`src/rtl/genius_pkg.sv`:
```
// Shared definitions for the Genius (Simon) game controller: state codes,
// default playback pacing and bit positions of the strobe debug bus.
package genius_pkg;

  typedef enum logic [2:0] {
    ST_INIT       = 3'd0,
    ST_SETUP      = 3'd1,
    ST_PLAY_FPGA  = 3'd2,
    ST_PLAY_USER  = 3'd3,
    ST_CHECK      = 3'd4,
    ST_NEXT_ROUND = 3'd5,
    ST_RESULT     = 3'd6
  } state_t;

  localparam int SHOW_TICKS_DEF = 4;

  // Strobe bus layout, LSB first.
  localparam int STB_SEL = 0;
  localparam int STB_E4  = 1;
  localparam int STB_E3  = 2;
  localparam int STB_E2  = 3;
  localparam int STB_E1  = 4;
  localparam int STB_R2  = 5;
  localparam int STB_R1  = 6;
  localparam int NUM_STB = 7;

endpackage

```
`src/rtl/genius_pace_timer.sv`:
```
// Playback pacing counter: counts enabled cycles 0..SHOW_TICKS-1 and raises
// tick combinationally on the last one, wrapping back to zero.
module genius_pace_timer #(
  parameter int SHOW_TICKS = genius_pkg::SHOW_TICKS_DEF,
  parameter int PACE_W     = $clog2(SHOW_TICKS)
) (
  input  logic clk,
  input  logic R,
  input  logic clr,
  input  logic en,
  output logic tick
);

  localparam logic [PACE_W-1:0] LAST = PACE_W'(SHOW_TICKS - 1);

  logic [PACE_W-1:0] cnt_reg;

  assign tick = en && (cnt_reg == LAST);

  always_ff @(posedge clk or posedge R) begin
    if (R) begin
      cnt_reg <= '0;
    end else if (clr) begin
      cnt_reg <= '0;
    end else if (en) begin
      cnt_reg <= tick ? '0 : cnt_reg + PACE_W'(1);
    end
  end

endmodule

```
`src/rtl/genius_control.sv`:
```
// Game-sequencing FSM for the Genius memory game: paces FPGA playback,
// judges user keys and drives the datapath counter strobes.
module genius_control
  import genius_pkg::*;
#(
  parameter int SHOW_TICKS = SHOW_TICKS_DEF,
  parameter int PACE_W     = $clog2(SHOW_TICKS)
) (
  input  logic       clk,
  input  logic       R,
  input  logic       enter,
  input  logic       key_valid,
  input  logic       match,
  input  logic       end_FPGA,
  input  logic       end_User,
  input  logic       end_round,
  input  logic       end_time,
  output logic       R1,
  output logic       R2,
  output logic       E1,
  output logic       E2,
  output logic       E3,
  output logic       E4,
  output logic       SEL,
  output logic       win,
  output logic       lose,
  output logic [2:0] state
);

  state_t               state_reg;
  logic                 win_reg;
  logic                 lose_reg;
  logic                 pace_clr;
  logic                 pace_en;
  logic                 pace_tick;
  logic [NUM_STB-1:0]   stb;

  // Each round restarts playback from a fresh pace count.
  assign pace_clr = (state_reg == ST_SETUP) || (state_reg == ST_NEXT_ROUND);
  assign pace_en  = (state_reg == ST_PLAY_FPGA);

  genius_pace_timer #(
    .SHOW_TICKS (SHOW_TICKS),
    .PACE_W     (PACE_W)
  ) u_pace (
    .clk  (clk),
    .R    (R),
    .clr  (pace_clr),
    .en   (pace_en),
    .tick (pace_tick)
  );

  always_ff @(posedge clk or posedge R) begin
    if (R) begin
      state_reg <= ST_INIT;
      win_reg   <= 1'b0;
      lose_reg  <= 1'b0;
    end else begin
      case (state_reg)
        ST_INIT: begin
          if (enter) state_reg <= ST_SETUP;
        end
        ST_SETUP: begin
          state_reg <= ST_PLAY_FPGA;
        end
        ST_PLAY_FPGA: begin
          if (pace_tick && end_FPGA) state_reg <= ST_PLAY_USER;
        end
        ST_PLAY_USER: begin
          // A key press takes priority over a simultaneous timeout.
          if (key_valid) begin
            if (!match) begin
              state_reg <= ST_RESULT;
              lose_reg  <= 1'b1;
            end else if (end_User) begin
              state_reg <= ST_CHECK;
            end
          end else if (end_time) begin
            state_reg <= ST_RESULT;
            lose_reg  <= 1'b1;
          end
        end
        ST_CHECK: begin
          if (end_round) begin
            state_reg <= ST_RESULT;
            win_reg   <= 1'b1;
          end else begin
            state_reg <= ST_NEXT_ROUND;
          end
        end
        ST_NEXT_ROUND: begin
          state_reg <= ST_PLAY_FPGA;
        end
        ST_RESULT: begin
          if (enter) begin
            state_reg <= ST_INIT;
            win_reg   <= 1'b0;
            lose_reg  <= 1'b0;
          end
        end
        default: begin
          state_reg <= ST_INIT;
          win_reg   <= 1'b0;
          lose_reg  <= 1'b0;
        end
      endcase
    end
  end

  always_comb begin
    stb = '0;
    case (state_reg)
      ST_INIT: begin
        stb[STB_R1] = 1'b1;
        stb[STB_R2] = 1'b1;
      end
      ST_SETUP: begin
        stb[STB_E1] = 1'b1;
        stb[STB_R2] = 1'b1;
      end
      ST_PLAY_FPGA: begin
        stb[STB_E3] = pace_tick && !end_FPGA;
      end
      ST_PLAY_USER: begin
        stb[STB_SEL] = 1'b1;
        stb[STB_E4]  = key_valid && match && !end_User;
      end
      ST_NEXT_ROUND: begin
        stb[STB_E2] = 1'b1;
        stb[STB_R2] = 1'b1;
      end
      ST_CHECK, ST_RESULT: begin
        stb = '0;
      end
      default: begin
        stb[STB_R1] = 1'b1;
        stb[STB_R2] = 1'b1;
      end
    endcase
    // Hold the datapath in reset while R is asserted, whatever the state.
    if (R) begin
      stb         = '0;
      stb[STB_R1] = 1'b1;
      stb[STB_R2] = 1'b1;
    end
  end

  assign R1    = stb[STB_R1];
  assign R2    = stb[STB_R2];
  assign E1    = stb[STB_E1];
  assign E2    = stb[STB_E2];
  assign E3    = stb[STB_E3];
  assign E4    = stb[STB_E4];
  assign SEL   = stb[STB_SEL];
  assign win   = win_reg;
  assign lose  = lose_reg;
  assign state = state_reg;

endmodule

```
`config.mk`:
```
export PLATFORM = asap7
export DESIGN_NAME = genius_control
export DESIGN_NICKNAME = d
export VERILOG_FILES = /design/src/rtl/genius_pkg.sv /design/src/rtl/genius_pace_timer.sv /design/src/rtl/genius_control.sv
export SDC_FILE = /design/constraint.sdc
export NUM_CORES = 1
export LEC_CHECK = 0
export BUFFER_PORTS_ARGS = -buffer_cell BUFx2_ASAP7_75t_R
export CAP_MARGIN = 20
export CORE_AREA = 1 1 6.7 6.9
export CORNER = BC
export DETAILED_ROUTE_END_ITERATION = 8
export DIE_AREA = 0 0 7.7 7.9
export GPL_TIMING_DRIVEN = 1
export HOLD_SLACK_MARGIN = 5.0
export PLACE_DENSITY = 0.59
export RECOVER_POWER = 50
export SLEW_MARGIN = 40
export SYNTH_ARGS = -nofsm -noshare
export SYNTH_HDL_FRONTEND = slang
export SYNTH_HIERARCHICAL = 1
export SYNTH_MINIMUM_KEEP_SIZE = 0
export SYNTH_SLANG_ARGS = --single-unit
```
`constraint.sdc`:
```
# times in ps, capacitances in fF
create_clock -name clk -period 220 [get_ports clk]
set_input_delay 22 -clock clk [delete_from_list [all_inputs] [get_ports clk]]
set_output_delay 22 -clock clk [all_outputs]
set_load 2 [all_outputs]
```
==> results of run 1 <==
-- cells in the mapped netlist, types with 3 or more instances --
cell type    number  share of area
AOI21x1           3          0.039
DFFASRHQNx1       7           0.30
AO21x1            4          0.039
INVx1             9          0.044
AND2x2            5          0.049
OR3x2             3          0.035
NOR2x1            4          0.039
BUFx6f            3          0.049
-- power breakdown --
part	internal, mW	total (mW)	switching, mW
logic	0.149	0.311	0.162
registers	0.0828	0.0993	0.0165
clock network	0.0240	0.0426	0.0187
total	0.255	0.453	0.198
-- kinds of logic (layout without fill, tap and decap cells) --
kind of cell / count (synthesis) / count (layout) / share of synthesized area
AOI/OAI and AO/OA: 17 / 17 / 0.2155
xor gates and xnor gates: 1 / 1 / 0.01809
buffers and inverters: 17 / 44 / 0.1431
DFF: 7 / 7 / 0.2993
other: 2 / 7 / 0.009868
and+or+nand+nor: 26 / 26 / 0.3141
-- layout make-up --
type                    count  area, µm²
flip-flops and latches      7      2.654
fillers                   181      20.05
well taps                  42      1.225
repair buffers             26      1.939
tie cells                   7     0.3062
inverters                  14     0.8311
clock buffers               4     0.2916
multi-input cells          44      4.855
-- timing repair --
action,CTS,global route
hold buffers,1,0
endpoints found under the hold margin,2,0
setup buffers,0,0
-- worst max path at each step --
stage                  start  endpoint  slack, ps  cells past startpoint
floorplan           state[1]  state[0]          6                      9
global placement    state[1]  state[0]         24                      8
detailed placement  state[1]  state[0]         21                      8
CTS                 state[2]        R1         17                      7
global route        state[2]        R1         11                      7
finish              state[2]        R1         16                      7
-- critical path, delay by kind of cell, from the launching register on --
kind / cells / cell delay, ps
buf+inv: 3 / 46
simple gates: 3 / 44
flops: 1 / 43
compound gates: 1 / 17
-- layer usage --
layer | track usage | vias up
M1 | - | 286
M7 | 0 | -
M3 | 0.07885 | 33
M4 | 0.01504 | 14
M5 | 0.01805 | 0
M6 | 0 | 0
M2 | 0.07262 | 358
-- per-stage QoR --
step	instances	total power, mW	utilization	hold slack [ps]
3_3_place_gp	139	0.4141	0.3660	27.31
5_1_grt	144	0.4712	0.3764	7.661
3_5_place_dp	139	0.4164	0.3660	27.52
2_1_floorplan	75	0.3645	-	8.889
6_report	144	0.4530	0.3764	7.865
4_1_cts	144	0.4593	0.3773	7.981
==> metrics.yaml, run 1 <==
htreeDepth: 1
crit_path_start_kind: "flip-flop"
finalSetupViolCount: 0
wl_per_cell_um: 1.222
cts_tree: "built"
yosysWarnings: 33
rows: 21
fin_worst_skew_ps: 1.484
vias: 691
n_antenna_cell: 0
drt_pass1_iterations: 2
numClockSinks: 7
drt_iter0_drc: 11
die_w_um: 7.700
place.gp.congestion: 0.4669
worst_slew_pin_slew_ps: 48.44
grt_setup_unrepaired: "no"
grt_max_degree: 11
rrSetupSlack_ps: 21
via_per_inst: 4.799
detail-route-antenna-nets: 0
numCtsBuffers: 3
end_kind: "output port"
clk_latency_ps: 28
ff2ff_path_depth: 8
worstSetupPathType: "flip-flop to output port"
dp_worst_setup_slack_ps: 21.49
synth-seq-area-share: 0.2993
leakage_nw: 6.321
drt-total-wl_um: 176
die_h_um: 7.900
route.detailed.drc: 0
grt_pass1_vias: 727
path_cells: "BUFx3, INVx6, AND2x2, AO21x1, NAND2x1, AND2x2, BUFx2"
max-cap-violations: 0
grtUsageTotal: 0.03785
r2r-end: "state[0]"
postPlaceCellArea_um2: 11.77
crit_fanout: 10
postSynthAreaPerCell_um2: 0.1266
synthArstFlopShare: 1.000
setup_tns_ps: 0
peakVddDrop_mv: 10.35
period_needed_ps: 204.0
r2r_start: "state[1]"
grt_pass1_wl_um: 300
layout_common_cells: "BUFx2, INVx1, DFFASRHQNx1, TIEHIx1, AND2x2"
period_share: 0.9275
m4_length_um: 15
final_max_slew_viol_count: 0
fmax_ghz: 4.901
overflow: 0
fin_ws_ps: 15.95
pin_count: 21
max_stage_delay_ps: 43
start_util: 0.2757
synth-seq-cells: 7
numPortBuffers: 20
hp-class: "primary input to asynchronous set/reset pin"
wl_m3_um: 87
cts_root_buf: "BUFx2"
fin_nets: 112
ys.flop_type: "DFFASRHQNx1"
synthCells: 70
clk_pin_slew_worst_paths_ps: 11
crit_required_ps: 198
slew_headroom: 0.8486
post_cts_resized: 0
syn_area_um2: 8.865
crit_top_cell: "AND2x2"
routed.top_layer: "M5"
area_delta_synth_final_pct: 36.51
hold_viol: 0
place_hpwl_um: 149.5
placeableCoreArea_um2: 32.15
pwr_density_cell_nw_per_um2: 37440
arrival_ps: 182
outcome: "finished, final reports clean"
die_area_um2: 60.83
clk_path_buf_depth: 2
final_common_cell: "BUFx2"
final_layout_size_suffix_gt1_frac: 0.5196
wl_m2_um: 62
largest_register_ffs: 3
ys_types: 30
critPathSlowestCell: "DFFASRHQNx1"
fin_area_um2: 12.10
Power figures use the tool's default switching activity.
==> run 2: changes to the inputs <==
- clock period: 220 -> 169 ps (I/O delays scaled with it)
==> metrics.yaml, run 2 (synthesis results as in run 1) <==
outcome: "finished with violations"
violations: "setup timing"
arrival_ps: 178
fmax_ghz: 5.119
clk_latency_ps: 27
detail-route-antenna-nets: 0
drt_pass1_iterations: 2
max-cap-violations: 0
clk_path_buf_depth: 2
die_h_um: 7.900
fin_nets: 131
grt_setup_unrepaired: "yes"
worstSetupPathType: "flip-flop to output port"
pwr_density_cell_nw_per_um2: 49640
final_layout_size_suffix_gt1_frac: 0.6281
period_needed_ps: 195.3
start_util: 0.2757
crit_required_ps: 152
numClockSinks: 7
die_w_um: 7.700
area_delta_synth_final_pct: 66.44
numPortBuffers: 20
rows: 21
pin_count: 21
wl_m3_um: 94
drt_iter0_drc: 12
overflow: 0
vias: 801
grtUsageTotal: 0.04534
htreeDepth: 1
n_antenna_cell: 0
grt_pass1_wl_um: 351
fill_cells: 184
numCtsBuffers: 3
dp_cells: 145
final_max_slew_viol_count: 0
hp-class: "primary input to flip-flop"
leakage_nw: 9.166
holdCritStartpoint: "enter"
hold_viol: 0
setup_tns_ps: -155.0
postLayoutCoreUtil: 0.4590
crit_path_start: "state[1]"
final-instance-count-excl-fill: 163
fin_ws_ps: -26.34
slew_headroom: 0.8393
crit_path_start_kind: "flip-flop"
crit_path_end: "E3"
clk_pin_slew_worst_paths_ps: 11
route.detailed.drc: 0
finalSetupViolCount: 10
worst_slew_pin_slew_ps: 51.42
cts_tree: "built"
peakVddDrop_mv: 23.29
period_share: 1.156
via_per_inst: 4.914
largest_register_ffs: 3
end_kind: "output port"
ff2ff_path_depth: 8
drt-total-wl_um: 212
r2r_start: "state[1]"
crit_fanout: 2
cts_root_buf: "BUFx2"
place.gp.congestion: 0.4639
total_power_uw: 732.5
placeableCoreArea_um2: 32.15
grt_pass1_vias: 788
grt_max_degree: 9
fin_worst_skew_ps: 1.429
wl_per_cell_um: 1.301
final_common_cell: "BUFx3"
die_area_um2: 60.83
place_hpwl_um: 156.8
r2r-end: "state[0]"
m4_length_um: 27
rrSetupSlack_ps: -20
layout_common_cells: "BUFx3, BUFx2, INVx1"
wl_m2_um: 80
==> run 2: final cells by class <==
type | count | area (µm²) | share of cell area
tie cells | 7 | 0.3062 | 0.02075
clock buffers | 4 | 0.2916 | 0.01976
multi-input cells | 44 | 5.263 | 0.3567
flip-flops and latches | 7 | 2.654 | 0.1798
repair buffers | 45 | 4.155 | 0.2816
inverters | 14 | 0.8602 | 0.05830
well taps | 42 | 1.225 | 0.08300
==> run 2: per-layer routing <==
metal	vias up	track usage	share of wire
M5	0	0.01877	0.042
M6	0	0	0
M4	8	0.02324	0.13
M3	44	0.08364	0.44
M1	324	-	-
M7	-	0	0
M2	425	0.09723	0.38
==> run 2: critical path: stages, from the launching register on <==
cell and delay (ps):
DFFASRHQNx1 55, INVx6 10, AND3x4 20, AND3x4 20, BUFx6f 12, AND4x1 20, BUFx3 14
==> run 2: where the power goes <==
group	total, mW	switching [mW]	internal (mW)	leakage (nW)
clock	0.0548	0.0236	0.0312	0.174
combinational	0.546	0.243	0.303	8.17
sequential	0.132	0.0240	0.108	0.825
total	0.732	0.291	0.442	9.17
==> run 2: worst min path at each step <==
stage / end / cells past startpoint
6_report: win / 3
5_1_grt: win / 3
4_1_cts: win / 3
3_5_place_dp: u_pace/cnt_reg[0] / 2
3_3_place_gp: u_pace/cnt_reg[0] / 2
2_1_floorplan: u_pace/cnt_reg[0] / 1
==> run 2: stage by stage <==
stage	hold WS (ps)	area, µm²	worst slack (ps)
floorplan	3.789	9.229	-34.38
global placement	22.31	12.44	-21.59
detailed placement	22.87	12.44	-23.34
CTS	12.57	14.41	-26.52
global route	11.79	14.76	-31.51
finish	12.53	14.76	-26.34
==> run 2: timing repair <==
action / 4_1_cts / 5_1_grt
gates resized for setup: 18 / 7
pin swaps: 7 / 7
endpoints found under the hold margin: 7 / 0
setup endpoints to repair: 10 / 12
setup buffers: 9 / 7
hold buffers: 2 / 0
gates cloned: 0 / 0
==> run 3: changes to the inputs <==
==> constraint.sdc (replaced) <==
# times in ps, capacitances in fF
create_clock -name clk -period 169 [get_ports clk]
set_input_delay 0 -clock clk [delete_from_list [all_inputs] [get_ports clk]]
set_output_delay 0 -clock clk [all_outputs]
set_load 2 [all_outputs]
==> metrics.yaml, run 3 (synthesis results as in run 1) <==
outcome: "finished with violations"
violations: "setup timing"
cts_tree: "built"
final_layout_size_suffix_gt1_frac: 0.6230
numClockSinks: 7
postLayoutCoreUtil: 0.4558
seqPwrFrac: 0.180
grt_max_degree: 10
cts_root_buf: "BUFx2"
wl_per_cell_um: 1.238
clk_pin_slew_worst_paths_ps: 12
drt_iter0_drc: 9
final-instance-count-excl-fill: 164
end_kind: "flip-flop"
p_switching_uw: 287.3
pin_count: 21
slew_headroom: 0.8320
via_per_inst: 4.756
period_needed_ps: 187.7
die_h_um: 7.900
grt_setup_unrepaired: "yes"
detail-route-antenna-nets: 0
fmax_ghz: 5.327
holdPathStages: 4
total_power_uw: 729.0
htreeDepth: 1
grt_pass1_vias: 795
worst_slew_pin_slew_ps: 53.75
clk_path_buf_depth: 2
clk_latency_ps: 28
r2r-end: "state[0]"
max-cap-violations: 0
dp_worst_setup_slack_ps: -18.35
place_hpwl_um: 161.2
die_w_um: 7.700
ff2ff_path_depth: 8
largest_register_ffs: 3
holdCritStartpoint: "match"
postPlaceCellArea_um2: 12.58
hold_viol: 0
drt-total-wl_um: 203
route.detailed.drc: 0
pwr_density_cell_nw_per_um2: 49750
hold_end: "lose"
crit_required_ps: 184
final_common_cell: "BUFx2"
dp_cells: 146
finalSetupViolCount: 7
fin_ws_ps: -18.73
p_sw_frac: 0.3941
fin_worst_skew_ps: 1.703
fin_nets: 132
fin_area_um2: 14.65
place.gp.congestion: 0.4598
setup_tns_ps: -93.17
drt_pass1_iterations: 2
arrival_ps: 203
numCtsBuffers: 3
grt_pass1_wl_um: 340
r2r_start: "state[1]"
numPortBuffers: 20
placeableCoreArea_um2: 32.15
peakVddDrop_mv: 20.93
overflow: 0
vias: 780
start_util: 0.2757
hp-class: "primary input to flip-flop"
clockPowerShare: 0.077
grtUsageTotal: 0.04453
die_area_um2: 60.83
area_delta_synth_final_pct: 65.29
crit_path_start_kind: "flip-flop"
rows: 21
p_comb_frac: 0.743
p_int_uw: 441.7
final_max_slew_viol_count: 0
period_share: 1.111
layout_common_cells: "BUFx2, BUFx3, INVx1"
n_antenna_cell: 0
rrSetupSlack_ps: -19
leakage_nw: 9.089
worstSetupPathType: "flip-flop to flip-flop"
hold_ws_ps: 5.977
crit_fanout: 3
[run 3: worst max path at each step]
stage,cells after the start,to,startpoint
finish,8,state[0],state[1]
global route,8,state[0],state[1]
CTS,9,state[2],state[1]
detailed placement,9,state[2],state[1]
global placement,8,state[0],state[1]
floorplan,9,state[0],state[1]
[run 3: cell type report]
cell class	count	area [µm²]
well taps	42	1.225
inverters	14	0.8602
flip-flops and latches	7	2.654
fillers	184	17.50
clock buffers	4	0.2916
tie cells	7	0.3062
multi-input cells	44	5.088
repair buffers	46	4.228
[run 3: layer usage]
| layer | global-route usage | wire length [µm] | up-vias |
|---|---|---|---|
| M6 | 0 | 0 | 0 |
| M1 | - | - | 326 |
| M2 | 0.1031 | 80 | 405 |
| M4 | 0.01640 | 25 | 8 |
| M7 | 0 | 0 | - |
| M3 | 0.07778 | 86 | 41 |
| M5 | 0.02238 | 10 | 0 |
[run 3: power groups by stage]
stage | logic [mW] | clock network [mW] | registers (mW)
detailed placement | 0.463 | 0 | 0.134
finish | 0.542 | 0.0559 | 0.131
global route | 0.565 | 0.0593 | 0.133
floorplan | 0.360 | 0 | 0.125
global placement | 0.459 | 0 | 0.133
CTS | 0.508 | 0.0564 | 0.132
[run 3: repair_timing]
| item | in CTS | in global routing |
|---|---|---|
| endpoints found under the setup margin | 7 | 8 |
| setup buffers | 3 | 5 |
| pin swaps | 2 | 4 |
| hold endpoints to repair | 9 | 0 |
| hold buffers | 6 | 0 |
| gates resized for setup | 8 | 7 |
[run 3: critical path, stage by stage, from the launching register on]
cell and delay [ps]:
DFFASRHQNx1 54, INVx6 9, AND3x4 19, AND3x4 19, INVx2 4, OR3x1 21
AOI21x1 12, AND4x1 23, AO21x2 12
